<file path="src/rtl/jtag_tap_pkg.sv">
// Shared TAP types: 1149.1 state encoding, instruction opcodes and
// the data-register selection that an instruction decodes to.
package jtag_tap_pkg;

  typedef enum logic [3:0] {
    TLR,
    RTI,
    SelDR,
    CapDR,
    ShDR,
    Ex1DR,
    PauDR,
    Ex2DR,
    UpdDR,
    SelIR,
    CapIR,
    ShIR,
    Ex1IR,
    PauIR,
    Ex2IR,
    UpdIR
  } tap_state_t;

  typedef enum logic [1:0] {
    DR_BYPASS,
    DR_IDCODE,
    DR_USERCODE,
    DR_DEBUG
  } dr_sel_t;

  localparam logic [3:0] OP_EXTEST         = 4'h0;
  localparam logic [3:0] OP_SAMPLE_PRELOAD = 4'h1;
  localparam logic [3:0] OP_IDCODE         = 4'h2;
  localparam logic [3:0] OP_USERCODE       = 4'h3;
  localparam logic [3:0] OP_DEBUG          = 4'h8;
  localparam logic [3:0] OP_BYPASS         = 4'hF;

  // Loaded into the IR shift register in Capture-IR; the fixed 01 in the
  // low bits lets a host detect a broken scan chain.
  localparam logic [3:0] IR_CAPTURE = 4'b0101;

  // There is no boundary-scan register, so EXTEST/SAMPLE_PRELOAD and
  // every unknown opcode fall through to the 1-bit bypass register.
  function automatic dr_sel_t decode_ir(input logic [3:0] ir, input logic usercode_en);
    dr_sel_t sel;
    case (ir)
      OP_IDCODE:   sel = DR_IDCODE;
      OP_USERCODE: sel = usercode_en ? DR_USERCODE : DR_BYPASS;
      OP_DEBUG:    sel = DR_DEBUG;
      default:     sel = DR_BYPASS;
    endcase
    return sel;
  endfunction

endpackage

</file>
<file path="src/rtl/jtag_tap_if.sv">
// Link between the TAP controller and the debug unit that owns the
// DEBUG data register: state strobes, chain select and serial data.
interface jtag_tap_if;

  logic tap_tck;
  logic tap_TestLogicReset;
  logic tap_CaptureDR;
  logic tap_ShiftDR;
  logic tap_PauseDR;
  logic tap_UpdateDR;
  logic dbg_sel;
  logic dbg_tdi;
  logic dbg_tdo;

  modport master (
    output tap_tck,
    output tap_TestLogicReset,
    output tap_CaptureDR,
    output tap_ShiftDR,
    output tap_PauseDR,
    output tap_UpdateDR,
    output dbg_sel,
    output dbg_tdi,
    input  dbg_tdo
  );

  modport slave (
    input  tap_tck,
    input  tap_TestLogicReset,
    input  tap_CaptureDR,
    input  tap_ShiftDR,
    input  tap_PauseDR,
    input  tap_UpdateDR,
    input  dbg_sel,
    input  dbg_tdi,
    output dbg_tdo
  );

endinterface

</file>
<file path="src/rtl/jtag_tap_fsm.sv">
// 16-state 1149.1 TAP state machine, advanced by TMS on every rising
// edge, with one-hot decodes of the states the registers care about.
module jtag_tap_fsm
  import jtag_tap_pkg::*;
(
  input  logic clk,
  input  logic srst,
  input  logic i_tms,
  output logic o_tlr,
  output logic o_capture_dr,
  output logic o_shift_dr,
  output logic o_pause_dr,
  output logic o_update_dr,
  output logic o_capture_ir,
  output logic o_shift_ir,
  output logic o_update_ir
);

  tap_state_t r_state;
  tap_state_t w_state_next;

  always_ff @(posedge clk) begin
    if (srst) begin
      r_state <= TLR;
    end else begin
      r_state <= w_state_next;
    end
  end

  always_comb begin
    w_state_next = r_state;
    case (r_state)
      TLR:     w_state_next = i_tms ? TLR   : RTI;
      RTI:     w_state_next = i_tms ? SelDR : RTI;
      SelDR:   w_state_next = i_tms ? SelIR : CapDR;
      CapDR:   w_state_next = i_tms ? Ex1DR : ShDR;
      ShDR:    w_state_next = i_tms ? Ex1DR : ShDR;
      Ex1DR:   w_state_next = i_tms ? UpdDR : PauDR;
      PauDR:   w_state_next = i_tms ? Ex2DR : PauDR;
      Ex2DR:   w_state_next = i_tms ? UpdDR : ShDR;
      UpdDR:   w_state_next = i_tms ? SelDR : RTI;
      SelIR:   w_state_next = i_tms ? TLR   : CapIR;
      CapIR:   w_state_next = i_tms ? Ex1IR : ShIR;
      ShIR:    w_state_next = i_tms ? Ex1IR : ShIR;
      Ex1IR:   w_state_next = i_tms ? UpdIR : PauIR;
      PauIR:   w_state_next = i_tms ? Ex2IR : PauIR;
      Ex2IR:   w_state_next = i_tms ? UpdIR : ShIR;
      UpdIR:   w_state_next = i_tms ? SelDR : RTI;
      default: w_state_next = TLR;
    endcase
  end

  assign o_tlr        = (r_state == TLR);
  assign o_capture_dr = (r_state == CapDR);
  assign o_shift_dr   = (r_state == ShDR);
  assign o_pause_dr   = (r_state == PauDR);
  assign o_update_dr  = (r_state == UpdDR);
  assign o_capture_ir = (r_state == CapIR);
  assign o_shift_ir   = (r_state == ShIR);
  assign o_update_ir  = (r_state == UpdIR);

endmodule

</file>
<file path="src/rtl/jtag_tap_controller.sv">
// JTAG TAP: IR, IDCODE/USERCODE/BYPASS data registers and the TDO mux.
// Define JTAG_USERCODE_EN to give the USERCODE opcode its own 32-bit register.
module jtag_tap_controller
  import jtag_tap_pkg::*;
#(
  parameter logic [31:0] JTAG_IDCODE   = 32'h0000_0001,
  parameter logic [31:0] JTAG_USERCODE = 32'h0000_0000,
  parameter int          IR_WIDTH      = 4
) (
  input  logic       jtag_tck,
  input  logic       jtag_trst,
  input  logic       jtag_tms,
  input  logic       jtag_tdi,
  output logic       jtag_tdo,
  output logic       jtag_tdo_oe,
  jtag_tap_if.master dbg_if
);

`ifdef JTAG_USERCODE_EN
  localparam logic USERCODE_EN = 1'b1;
`else
  localparam logic USERCODE_EN = 1'b0;
`endif

  logic w_tlr;
  logic w_capture_dr;
  logic w_shift_dr;
  logic w_pause_dr;
  logic w_update_dr;
  logic w_capture_ir;
  logic w_shift_ir;
  logic w_update_ir;

  logic [IR_WIDTH-1:0] r_ir;
  logic [IR_WIDTH-1:0] r_ir_shift;
  logic [IR_WIDTH-1:0] w_ir_shift_next;
  logic [31:0]         r_dr_shift;
  logic [31:0]         w_dr_shift_next;
  logic                r_bypass;
  dr_sel_t             w_dr_sel;

  jtag_tap_fsm u_fsm (
    .clk          (jtag_tck),
    .srst         (jtag_trst),
    .i_tms        (jtag_tms),
    .o_tlr        (w_tlr),
    .o_capture_dr (w_capture_dr),
    .o_shift_dr   (w_shift_dr),
    .o_pause_dr   (w_pause_dr),
    .o_update_dr  (w_update_dr),
    .o_capture_ir (w_capture_ir),
    .o_shift_ir   (w_shift_ir),
    .o_update_ir  (w_update_ir)
  );

  assign w_dr_sel = decode_ir(r_ir, USERCODE_EN);

  // Both shift registers move right with TDI entering at the MSB.
  genvar gi;
  for (gi = 0; gi < IR_WIDTH; gi++) begin : g_ir_shift
    if (gi == IR_WIDTH - 1) begin : g_msb
      assign w_ir_shift_next[gi] = jtag_tdi;
    end else begin : g_lsb
      assign w_ir_shift_next[gi] = r_ir_shift[gi+1];
    end
  end

  for (gi = 0; gi < 32; gi++) begin : g_dr_shift
    if (gi == 31) begin : g_msb
      assign w_dr_shift_next[gi] = jtag_tdi;
    end else begin : g_lsb
      assign w_dr_shift_next[gi] = r_dr_shift[gi+1];
    end
  end

  always_ff @(posedge jtag_tck) begin
    if (jtag_trst) begin
      r_ir       <= OP_IDCODE;
      r_ir_shift <= '0;
    end else begin
      if (w_tlr) begin
        r_ir <= OP_IDCODE;
      end else if (w_update_ir) begin
        r_ir <= r_ir_shift;
      end
      if (w_capture_ir) begin
        r_ir_shift <= IR_CAPTURE;
      end else if (w_shift_ir) begin
        r_ir_shift <= w_ir_shift_next;
      end
    end
  end

  // DEBUG owns no local register; the debug unit follows the strobes.
  always_ff @(posedge jtag_tck) begin
    if (jtag_trst) begin
      r_dr_shift <= '0;
      r_bypass   <= 1'b0;
    end else if (w_capture_dr) begin
      case (w_dr_sel)
        DR_IDCODE:   r_dr_shift <= JTAG_IDCODE;
        DR_USERCODE: r_dr_shift <= JTAG_USERCODE;
        DR_BYPASS:   r_bypass   <= 1'b0;
        default:     ;
      endcase
    end else if (w_shift_dr) begin
      case (w_dr_sel)
        DR_IDCODE,
        DR_USERCODE: r_dr_shift <= w_dr_shift_next;
        DR_BYPASS:   r_bypass   <= jtag_tdi;
        default:     ;
      endcase
    end
  end

  always_comb begin
    jtag_tdo = 1'b0;
    if (w_shift_ir) begin
      jtag_tdo = r_ir_shift[0];
    end else if (w_shift_dr) begin
      case (w_dr_sel)
        DR_IDCODE,
        DR_USERCODE: jtag_tdo = r_dr_shift[0];
        DR_DEBUG:    jtag_tdo = dbg_if.dbg_tdo;
        default:     jtag_tdo = r_bypass;
      endcase
    end
  end

  assign jtag_tdo_oe = w_shift_ir | w_shift_dr;

  assign dbg_if.tap_tck            = jtag_tck;
  assign dbg_if.tap_TestLogicReset = w_tlr;
  assign dbg_if.tap_CaptureDR      = w_capture_dr;
  assign dbg_if.tap_ShiftDR        = w_shift_dr;
  assign dbg_if.tap_PauseDR        = w_pause_dr;
  assign dbg_if.tap_UpdateDR       = w_update_dr;
  assign dbg_if.dbg_sel            = (r_ir == OP_DEBUG);
  assign dbg_if.dbg_tdi            = jtag_tdi;

endmodule

</file>
<file path="src/flat_wrapper.sv">
// flat-port wrapper written by rule: the top's interface ports become plain ports
module jtag_tap_controller_flat import jtag_tap_pkg::*;
#(
  parameter logic [31:0] JTAG_IDCODE   = 32'h0000_0001,
  parameter logic [31:0] JTAG_USERCODE = 32'h0000_0000,
  parameter int          IR_WIDTH      = 4
)
  (jtag_tck, jtag_trst, jtag_tms, jtag_tdi, jtag_tdo, jtag_tdo_oe, dbg_if_tap_tck, dbg_if_tap_TestLogicReset, dbg_if_tap_CaptureDR, dbg_if_tap_ShiftDR, dbg_if_tap_PauseDR, dbg_if_tap_UpdateDR, dbg_if_dbg_sel, dbg_if_dbg_tdi, dbg_if_dbg_tdo);
  jtag_tap_if dbg_if_i ();
  input  logic jtag_tck;
  input  logic jtag_trst;
  input  logic jtag_tms;
  input  logic jtag_tdi;
  output logic jtag_tdo;
  output logic jtag_tdo_oe;
  output wire logic [$bits(dbg_if_i.tap_tck)-1:0] dbg_if_tap_tck;
  output wire logic [$bits(dbg_if_i.tap_TestLogicReset)-1:0] dbg_if_tap_TestLogicReset;
  output wire logic [$bits(dbg_if_i.tap_CaptureDR)-1:0] dbg_if_tap_CaptureDR;
  output wire logic [$bits(dbg_if_i.tap_ShiftDR)-1:0] dbg_if_tap_ShiftDR;
  output wire logic [$bits(dbg_if_i.tap_PauseDR)-1:0] dbg_if_tap_PauseDR;
  output wire logic [$bits(dbg_if_i.tap_UpdateDR)-1:0] dbg_if_tap_UpdateDR;
  output wire logic [$bits(dbg_if_i.dbg_sel)-1:0] dbg_if_dbg_sel;
  output wire logic [$bits(dbg_if_i.dbg_tdi)-1:0] dbg_if_dbg_tdi;
  input wire logic [$bits(dbg_if_i.dbg_tdo)-1:0] dbg_if_dbg_tdo;
  assign dbg_if_tap_tck = dbg_if_i.tap_tck;
  assign dbg_if_tap_TestLogicReset = dbg_if_i.tap_TestLogicReset;
  assign dbg_if_tap_CaptureDR = dbg_if_i.tap_CaptureDR;
  assign dbg_if_tap_ShiftDR = dbg_if_i.tap_ShiftDR;
  assign dbg_if_tap_PauseDR = dbg_if_i.tap_PauseDR;
  assign dbg_if_tap_UpdateDR = dbg_if_i.tap_UpdateDR;
  assign dbg_if_dbg_sel = dbg_if_i.dbg_sel;
  assign dbg_if_dbg_tdi = dbg_if_i.dbg_tdi;
  assign dbg_if_i.dbg_tdo = dbg_if_dbg_tdo;
  jtag_tap_controller #(.JTAG_IDCODE(JTAG_IDCODE), .JTAG_USERCODE(JTAG_USERCODE), .IR_WIDTH(IR_WIDTH)) u_core (.jtag_tck(jtag_tck), .jtag_trst(jtag_trst), .jtag_tms(jtag_tms), .jtag_tdi(jtag_tdi), .jtag_tdo(jtag_tdo), .jtag_tdo_oe(jtag_tdo_oe), .dbg_if(dbg_if_i));
endmodule
</file>
<file path="config.mk">
export PLATFORM = ihp-sg13g2
export DESIGN_NAME = jtag_tap_controller_flat
export DESIGN_NICKNAME = d
export VERILOG_FILES = /design/src/rtl/jtag_tap_pkg.sv /design/src/rtl/jtag_tap_if.sv /design/src/rtl/jtag_tap_fsm.sv /design/src/rtl/jtag_tap_controller.sv /design/src/flat_wrapper.sv
export SDC_FILE = /design/constraint.sdc
export NUM_CORES = 1
export LEC_CHECK = 0
export BUFFER_PORTS_ARGS = -buffer_cell sg13g2_buf_2
export CELL_PAD_IN_SITES_DETAIL_PLACEMENT = 0
export CELL_PAD_IN_SITES_GLOBAL_PLACEMENT = 1
export CORE_UTILIZATION = 30
export DETAILED_ROUTE_END_ITERATION = 10
export HOLD_SLACK_MARGIN = 0.12
export PLACE_DENSITY = 0.64
export SLEW_MARGIN = 20
export SYNTH_ARGS = -nofsm -noshare
export SYNTH_HDL_FRONTEND = slang
export SYNTH_HIERARCHICAL = 1
export SYNTH_SLANG_ARGS = --single-unit
</file>
<file path="constraint.sdc">
create_clock -name jtag_tck -period 1.3 [get_ports jtag_tck]
set_input_delay 0.26 -clock jtag_tck [delete_from_list [all_inputs] [get_ports jtag_tck]]
set_output_delay 0.26 -clock jtag_tck [all_outputs]
set_load 0.01 [all_outputs]
</file>
Word-level counts from Yosys, hierarchy flattened
Cells that the tools add are included.
{"block": "totals", "register_bits": 45, "inputBits": 5, "output_inout_bits": 10}
{"block": "classes", "eq_ne": 21, "mux": 27, "bitwise": 1, "reduce_logical": 13}
{"cell": "2-to-1 mux 32 bit", "n": 3}
{"cell": "one-hot mux 32 bit (2 select lines)", "n": 1}
{"cell": "one-hot mux 4 bit (12 select lines)", "n": 1}
{"cell": "equality test 4 bit (second input constant)", "n": 9}
{"cell": "equality test 4 x 3 -> 1 bit (second input constant)", "n": 4}
{"cell": "2-to-1 mux 4 bit", "n": 4}
{"cell": "equality test 4 x 2 -> 1 bit (second input constant)", "n": 3}
{"cell": "2-to-1 mux 3 bit", "n": 4}
{"cell": "OR reduction 2 bit", "n": 5}
{"cell": "2-to-1 mux 1 bit", "n": 9}
{"cell": "2-to-1 mux 2 bit", "n": 3}
{"cell": "nonzero test 2 bit", "n": 3}
{"cell": "equality test 2 bit (second input constant)", "n": 2}
{"cell": "equality test 4 x 1 -> 1 bit (second input constant)", "n": 1}
{"cell": "logical NOT 4 bit", "n": 1}
{"cell": "one-hot mux 2 bit (2 select lines)", "n": 1}
{"cell": "inequality test 3 x 1 -> 1 bit (second input constant)", "n": 1}
{"cell": "AND reduction 3 bit", "n": 1}
{"cell": "OR reduction 3 bit", "n": 1}
{"cell": "equality test 2 x 1 -> 1 bit (second input constant)", "n": 1}
{"cell": "logical NOT 2 bit", "n": 1}
{"cell": "one-hot mux 1 bit (2 select lines)", "n": 1}
{"cell": "AND reduction 2 bit", "n": 1}
{"cell": "bitwise OR 1 bit", "n": 1}

Logic depth before layout (Yosys ltp)
Gate-level depths: netlist (run 1).
{"block": "logic_depth", "ltp_word": 7, "ltp_mapped": 9, "mapped_depth_nobuf": 7}

Modules after synthesis
Netlist (run 1), hierarchy kept.
{"mod": "jtag_tap_controller", "instances": 1, "cells_each": 201, "area_per_inst_um2": 3652.3}
{"mod": "jtag_tap_fsm", "instances": 1, "cells_each": 57, "area_per_inst_um2": 727.6}

==> flow_summary.ini, run 1 <==
[final_layout]
fillCellCount = 914
final_common_cell = a21oi_1
num-nets-final = 358
mostFrequentLayoutCells = a21oi_1 (46), tiehi (45), buf_1 (44)
syn_to_final_growth_pct = 16.94
design_area_um2 = 5122
final_cells = 358
num_antenna_cells = 0
drive_gt1_frac = 0.1453
fin_util = 0.3628

[logic_synthesis]
syn_avg_cell_area_um2 = 16.98
synth.distinct_cells = 30
synth_top_area_share = 0.5033
ys_seq_area_frac = 0.5033
synth_area_um2 = 4380
synth_warnings = 5
yosys-top-cells-area = dfrbpq_1 (50%), a21oi_1 (9.5%), nand3b_1 (8.7%), nand2_1 (6.1%), buf_16 (3.1%)
yosys.area.top_type = dfrbpq_1
synthCells = 258
yosys_register_bits = 45

[global_route]
grt_start_max_net_pins = 9
grt_pass1_wl_um = 11650
grt_antenna_before_repair = 0
grt_pass1_vias = 2055
track_usage = 0.04187
grt_overflow_total = 0

[route]
firstDrtPassIters = 4
wire_per_inst_um = 18.89
drc_errors = 0
avgViaCountPerCell = 5.304
metal2Wirelength_um = 3847
postRouteWirelength_um = 6761
route.metal4.wl_um = 16
drtIter0Drc = 84
num_vias = 1899
ant_nets = 0
wl_metal3_um = 2897

[worst_setup_path]
critical_path.startpoint_type = flip-flop
r2r_start = u_core/u_fsm/r_state[3]$_SDFF_PP0_
required_ps = 1040
worstRegToRegCells = 10
r2r_end = u_core/r_dr_shift[10]$_SDFFE_PP0P_
end_kind = primary output
r2r_setup_slack_ps = 70
worstPathArrival_ps = 1060
critPathMaxFanout = 4
critPathKind = reg2out

[hold_path]
whs_path_depth = 3
hold_path.startpoint = jtag_tdi
hold_path_class = in2reg
min_to = u_core/r_ir_shift[3]$_SDFFE_PP0P_

[timing]
max_freq_mhz = 759.3
final-max-slew-violation-count = 0
setup_violations = 1
worst_pin_slew_ps = 258.9
hold_slack_ps = 218.0
finClkSkew_ps = 6.861
fin_crit_ps = 1317
fin_ws_ps = -17.07
rsz0062_at_grt = yes
drv_fanout = 0
post-route-period-util = 1.013
finalHoldViolCount = 0
max-slew-margin-rel = 0.8968

[floorplan]
coreArea_um2 = 14120
die_w_um = 155.8
rows = 31
io_pins = 15
tap_cells = 0
die-area_um2 = 24280
die_height_um = 155.8
start_util = 0.3102

[power]
power_mw = 2.655
p_leak_nw = 579.1
power_density_nw_per_um2 = 518.4
peakVddDrop_v = 0.007437

[status]
status = finished, violations left
violations = negative setup slack

[clocking]
htreeDepth = 3
clockBufferDepth = 2
cts_root_buffer = buf_4
cts.clk_slew.worst_paths_ps = 50
cts_buffers = 9
holdBufCountCts = 0
cts_tree = built
clock_latency_ps = 240

[placement]
dp_hpwl_um = 4933
place_inst = 334
io_buffers = 14
placed_area_um2 = 4801
gp_congestion = 0.4355

[job]
maxCapViolations = 0
critical path, cell delays in order (launching register included):
cell,delay [ps]
dfrbpq_2,210
buf_2,90
nand2b_2,110
nor2_2,70
nor2b_2,40
and2_1,70
a22oi_1,70
o21ai_1,80
buf_2,90
cell type report:
cell class / instances / area (um^2) / share of cell area
timing repair buffer: 64 / 584.2 / 0.1141
tie: 45 / 326.6 / 0.06376
clock inverter: 2 / 10.89 / 0.002125
inverter: 5 / 32.66 / 0.006376
clock buffer: 15 / 176.0 / 0.03436
multi-input combinational: 182 / 1782 / 0.3479
sequential: 45 / 2210 / 0.4315
cells in the mapped netlist (all sizes together):
| master | number |
|---|---|
| a21o | 2 |
| a21oi | 46 |
| a221oi | 2 |
| a22oi | 2 |
| and2 | 3 |
| and3 | 1 |
| buf | 24 |
| dfrbpq | 45 |
| inv | 5 |
| mux2 | 1 |
| nand2 | 37 |
| nand2b | 5 |
| nand3 | 3 |
| nand3b | 30 |
| nor2 | 8 |
| nor2b | 10 |
| nor3 | 16 |
| nor4 | 1 |
| o21ai | 11 |
| or2 | 2 |
| or3 | 1 |
| tiehi | 2 |
| xnor2 | 1 |
kinds of logic (layout without fill, tap and decap cells):
| kind of cell | after synthesis | count (layout) | synth area share |
|---|---|---|---|
| flops | 45 | 45 | 0.5033 |
| other cells | 2 | 45 | 0.003314 |
| simple gates | 117 | 117 | 0.2556 |
| compound gates | 63 | 63 | 0.1354 |
| buf+inv | 29 | 86 | 0.09445 |
| xor+xnor | 1 | 1 | 0.003314 |
| mux | 1 | 1 | 0.004557 |
what timing repair did:
action                     CTS  global route
setup endpoints to repair    2            36
gates cloned                 0             0
gates resized for setup     14             5
pin swaps                    2             4
setup buffers                4             5
sequential cells by signal, indices dropped and copies added, names as in the netlist:
| signal | count |
|---|---|
| u_core/r_dr_shift | 32 |
| u_core/r_ir | 4 |
| u_core/r_ir_shift | 4 |
| u_core/u_fsm/r_state | 4 |
| u_core/r_bypass | 1 |
worst max-delay path by stage:
stage                                            start                                 end  slack [ps]  depth (start not counted)
floorplan           u_core/u_fsm/r_state[0]$_SDFF_PP0_   u_core/r_dr_shift[8]$_SDFFE_PP0P_          10                          9
global placement    u_core/u_fsm/r_state[0]$_SDFF_PP0_  u_core/r_dr_shift[23]$_SDFFE_PP0P_          50                          8
detailed placement  u_core/u_fsm/r_state[0]$_SDFF_PP0_  u_core/r_dr_shift[18]$_SDFFE_PP0P_          50                          8
CTS                 u_core/u_fsm/r_state[3]$_SDFF_PP0_                            jtag_tdo         -50                          8
global route        u_core/u_fsm/r_state[3]$_SDFF_PP0_                            jtag_tdo        -110                          8
finish              u_core/u_fsm/r_state[2]$_SDFF_PP0_                            jtag_tdo         -20                          8
where the power goes:
group | total [mW] | switching, mW | internal [mW]
registers | 1.87 | 0.00376 | 1.87
clock network | 0.655 | 0.338 | 0.317
logic | 0.126 | 0.0775 | 0.0488
total | 2.66 | 0.419 | 2.24
metal layers:
metal,up-vias,GRT usage,share of wire
Metal1,1066,-,-
Metal2,827,0.1077,0.57
Metal3,6,0.06454,0.43
Metal4,0,0,0.0024
Metal5,-,0,0
through the flow:
step | worst slack (ps) | setup TNS, ps
2_1_floorplan | 13.18 | 0
3_3_place_gp | 48.39 | 0
3_5_place_dp | 52.02 | 0
4_1_cts | -52.01 | -253.4
5_1_grt | -109.1 | -525.2
6_report | -17.07 | -17.07
(Power assumes the default switching activity.)
==> run 2, diff against run 1 <==
Settings changed: CORE_ASPECT_RATIO from default to 0.8.
==> run 2 against run 1 <==
The run still ends with negative setup slack unresolved. Critical path depth unchanged. Setup slack better by 16 ps. Utilization rose by 1.2 points. Die area is 0.22% higher. Sequential share of layout area decreased by 1.7 points. First-iteration DRC count is 61% lower. Sequential cell count is the same. Register-to-register slack lost 50 ps. Global-route usage hardly changed.
==> flow_summary.ini, run 2 (same netlist as run 1, synthesis figures left out) <==
[status]
status = finished, violations left
violations = negative setup slack

[final_layout]
mostFrequentLayoutCells = a21oi_1 (45), tiehi (45), dfrbpq_1 (43)
fillCellCount = 929
largest_register = u_core/r_dr_shift
num-nets-final = 363
largest_reg_flops = 32
num_antenna_cells = 0
fin_util = 0.3749
drive_gt1_frac = 0.1708
syn_to_final_growth_pct = 21.75

[global_route]
grt_start_max_net_pins = 9
grt_pass1_wl_um = 11560
grt_overflow_total = 0
grt_pass1_vias = 2067
grt_antenna_before_repair = 0
track_usage = 0.04159

[clocking]
cts_root_buffer = buf_4
clockBufferDepth = 2
cts_tree = built
cts_buffers = 9
cts.clk_slew.worst_paths_ps = 50
htreeDepth = 3
clock_latency_ps = 230

[job]
maxCapViolations = 0

[power]
switching_share = 0.1572
p_comb_frac = 0.055
p_sw_uw = 420.3
power_mw = 2.674
clockPowerShare = 0.244
seqPwrFrac = 0.701
power_density_nw_per_um2 = 501.4
intPower_mw = 2.253
peakVddDrop_v = 0.005236
p_leak_nw = 574.4

[route]
firstDrtPassIters = 4
wire_per_inst_um = 18.91
num_vias = 1921
drtIter0Drc = 33
drc_errors = 0
avgViaCountPerCell = 5.292
postRouteWirelength_um = 6865
wl_metal3_um = 3028
route.metal4.wl_um = 13
ant_nets = 0
metal2Wirelength_um = 3823

[worst_setup_path]
critPathKind = reg2out
cp_cell_sequence = nand2_2 -> buf_1 -> nor2_2 -> nor2b_2 -> and2_1 -> a22oi_1 -> o21ai_1 -> buf_2
worstPathArrival_ps = 1040
cp_slowest_cell = dfrbpq_1
required_ps = 1040
max_stage_delay_ps = 220
cp_top_family = simple AND/OR/NAND/NOR gates
end_kind = primary output
worst-path-buf-inv = 2
critical_path.startpoint_type = flip-flop
critPathMaxFanout = 3

[timing]
worst_pin_slew_ps = 207.9
max-slew-margin-rel = 0.9171
post-route-period-util = 1.001
max_freq_mhz = 768.3
fin_crit_ps = 1302
final-max-slew-violation-count = 0
fin_tns_setup_ps = -1.548
finClkSkew_ps = 5.035
setup_violations = 1
rsz0062_at_grt = yes
fin_ws_ps = -1.548
finalHoldViolCount = 0
drv_fanout = 0

[floorplan]
tap_cells = 0
die_w_um = 170.1
die-area_um2 = 24340
die_height_um = 143.1
start_util = 0.3079
rows = 28
io_pins = 15
coreArea_um2 = 14220

[placement]
dp_hpwl_um = 4973
place_ws_ps = 6.920
io_buffers = 14
gp_congestion = 0.4355

[hold_path]
hold_path_class = in2reg
[run 2: power by group through the flow]
stage | registers, mW | logic (mW) | clock network (mW)
final | 1.87 | 0.148 | 0.652
after floorplan | 1.90 | 0.0986 | 0.0202
after detailed placement | 1.90 | 0.120 | 0.0262
after global placement | 1.90 | 0.122 | 0.0262
after global routing | 1.87 | 0.164 | 0.741
after CTS | 1.87 | 0.124 | 0.682
[run 2: tightest hold or removal path, cell delays in order]
cell     delay, ps
buf_2           60
a21oi_1         60
nor3_1          30
[run 2: worst paths after layout]
| path | start | to | slack [ps] | depth (start not counted) |
|---|---|---|---|---|
| max | u_core/u_fsm/r_state[0]$_SDFF_PP0_ | jtag_tdo | -2 | 8 |
| min | jtag_tdi | u_core/r_ir_shift[3]$_SDFFE_PP0P_ | 210 | 3 |
| max reg2reg | u_core/u_fsm/r_state[2]$_SDFF_PP0_ | u_core/r_dr_shift[20]$_SDFFE_PP0P_ | 20 | 10 |
| min reg2reg | u_core/r_dr_shift[17]$_SDFFE_PP0P_ | u_core/r_dr_shift[17]$_SDFFE_PP0P_ | 300 | 2 |
[run 2: through the flow]
| stage | hold slack, ps | cells | cell area, um^2 |
|---|---|---|---|
| 6_report | 214.3 | 363 | 5333 |
| 5_1_grt | 184.8 | 363 | 5333 |
| 4_1_cts | 201.8 | 355 | 5071 |
| 3_5_place_dp | 285.4 | 335 | 4835 |
| 3_3_place_gp | 282.2 | 335 | 4835 |
| 2_1_floorplan | 273.4 | 301 | 4721 |
[run 2: what timing repair did]
item	in CTS	in global routing
pin swaps	2	22
setup endpoints to repair	5	33
setup buffers	4	8
resized for setup	8	29
hold buffers	0	0
[run 2: area by class of cell]
class	count	area, um^2	share of cell area
multi-input cells	182	1800	0.3375
clock inverters	2	10.89	0.002042
inverters	5	29.03	0.005444
tie cells	45	326.6	0.06125
repair buffers	69	782.0	0.1466
clock buffers	15	176.0	0.03300
flip-flops and latches	45	2208	0.4141
[run 2: routing by layer]
layer / vias up / global-route usage / part of all wire
Metal3: 7 / 0.06717 / 0.44
Metal5: - / 0 / 0
Metal4: 0 / 0 / 0.0019
Metal1: 1076 / - / -
Metal2: 838 / 0.1035 / 0.56
==> run 3, diff against run 2 <==
Settings changed: PLACE_DENSITY 0.64 to 0.62.
Clock period 1.3 ns to 1.32 ns, I/O delays scaled along.
==> run 3 against run 2 <==
Critical path type unchanged. The flow still finishes with violations (negative setup slack). Utilization fell by 1.4 points. Critical path depth did not move. Clock skew rose by 2.1 ps. Design area fell by 3.8%. Routed wire length barely moved. Highest routed layer unchanged. Combinational power fell by 18%. First-iteration DRC count rose by 70%. Clock power fell by 1%. Global-route usage barely moved. Total power fell by 2.3%. Sequential share of layout area rose by 1.7 points.
==> flow_summary.ini, run 3 (same netlist as run 1, synthesis figures left out) <==
[status]
status = finished, violations left
violations = negative setup slack

[worst_setup_path]
required_ps = 1060
worstRegToRegCells = 10
critPathKind = reg2out
critical_path.startpoint_type = flip-flop
worstPathArrival_ps = 1060
cp_cell_sequence = inv_2 -> nand2_2 -> nor3_2 -> nor2b_2 -> and2_1 -> a22oi_1 -> o21ai_1 -> buf_2
critPathMaxFanout = 2
max_stage_delay_ps = 200
cp_slowest_cell = dfrbpq_2
end_kind = primary output

[route]
wire_per_inst_um = 19.06
postRouteWirelength_um = 6863
ant_nets = 0
num_vias = 1895
firstDrtPassIters = 4
avgViaCountPerCell = 5.264
drtIter0Drc = 56
drc_errors = 0

[timing]
max_freq_mhz = 754.7
post-route-period-util = 1.004
fin_ws_ps = -5.034
fin_crit_ps = 1325
max-slew-margin-rel = 0.8927
finalHoldViolCount = 0
setup_violations = 1
final-max-slew-violation-count = 0
rsz0062_at_grt = yes
worst_pin_slew_ps = 269.1
finClkSkew_ps = 7.117
drv_fanout = 0

[floorplan]
tap_cells = 0
die-area_um2 = 24340
die_w_um = 170.1
io_pins = 15
rows = 28
start_util = 0.3079
die_height_um = 143.1
coreArea_um2 = 14220

[clocking]
clock_latency_ps = 230
clockBufferDepth = 2
cts_tree = built
cts.clk_slew.worst_paths_ps = 50
cts_root_buffer = buf_4
holdBufCountCts = 0
cts_buffers = 9
htreeDepth = 3

[placement]
place_inst = 331
dp_hpwl_um = 4961
place_ws_ps = 46.22
io_buffers = 14
gp_congestion = 0.4355

[power]
p_leak_nw = 578.8
power_mw = 2.613
peakVddDrop_v = 0.009660
power_density_nw_per_um2 = 509.6

[final_layout]
largest_register = u_core/r_dr_shift
syn_to_final_growth_pct = 17.07
drive_gt1_frac = 0.1500
num_antenna_cells = 0
mostFrequentLayoutCells = a21oi_1 (46), buf_1 (45), tiehi (45)
final_cells = 360
fin_util = 0.3605
largest_reg_flops = 32
final_common_cell = a21oi_1
num-nets-final = 360

[hold_path]
hold_path_class = in2reg
whs_path_depth = 2

[global_route]
grt_antenna_before_repair = 0
grt_pass1_wl_um = 11610
track_usage = 0.04139
grt_pass1_vias = 2053
grt_overflow_total = 0
grt_start_max_net_pins = 9

[job]
maxCapViolations = 0
run 3: changes by cell type in the layout (fill, tap and decap cells not counted), moves of 2 or more:
cell	change
buf_1	+4
buf_8	-4
buf_16	-3
dfrbpq_1	-2
dfrbpq_2	+2
run 3: worst paths after layout:
path / start / endpoint / slack, ps
worst max-delay path: u_core/u_fsm/r_state[3]$_SDFF_PP0_ / jtag_tdo / -5
worst min-delay path: jtag_trst / u_core/r_ir_shift[3]$_SDFFE_PP0P_ / 210
worst max register to register: u_core/u_fsm/r_state[3]$_SDFF_PP0_ / u_core/r_dr_shift[13]$_SDFFE_PP0P_ / 50
worst min register to register: u_core/r_dr_shift[18]$_SDFFE_PP0P_ / u_core/r_dr_shift[18]$_SDFFE_PP0P_ / 300
run 3: per-stage QoR:
stage | TNS [ps] | hold WS, ps | instance area (um^2)
after global routing | -1023 | 196.2 | 5127
after global placement | 0 | 282.9 | 4765
after floorplan | 0 | 273.4 | 4717
after CTS | -19.14 | 201.9 | 5086
final | -5.034 | 212.9 | 5127
after detailed placement | 0 | 288.2 | 4765
run 3: area by class of cell:
class,instances,area (um^2)
Timing Repair Buffer,66,586.1
Clock buffer,15,176.0
Tie cell,45,326.6
Fill cell,948,9097
Sequential cell,45,2212
Multi-Input combinational cell,182,1787
Inverter,5,29.03
Clock inverter,2,10.89
run 3: per-layer routing:
layer | global-route usage | wire length (um)
Metal4 | 0 | 44
Metal5 | 0 | 0
Metal3 | 0.06846 | 3082
Metal2 | 0.1008 | 3736
run 3: what timing repair did:
| item | in CTS | in global routing |
|---|---|---|
| resized for setup | 14 | 9 |
| setup buffers | 12 | 4 |
| pin swaps | 2 | 4 |
| endpoints found under the setup margin | 2 | 33 |
run 3: critical path, delay by kind of cell, from the launching register on:
family / cells / cell delay, ps
AND/OR/NAND/NOR: 4 / 380
AO/OA/AOI/OAI: 2 / 120
flip-flops: 1 / 200
buffers and inverters: 2 / 150
run 3: report_power, final:
part / total, mW / internal, mW / switching, mW
sequential: 1.85 / 1.84 / 0.00438
clock: 0.645 / 0.312 / 0.332
combinational: 0.122 / 0.0450 / 0.0767
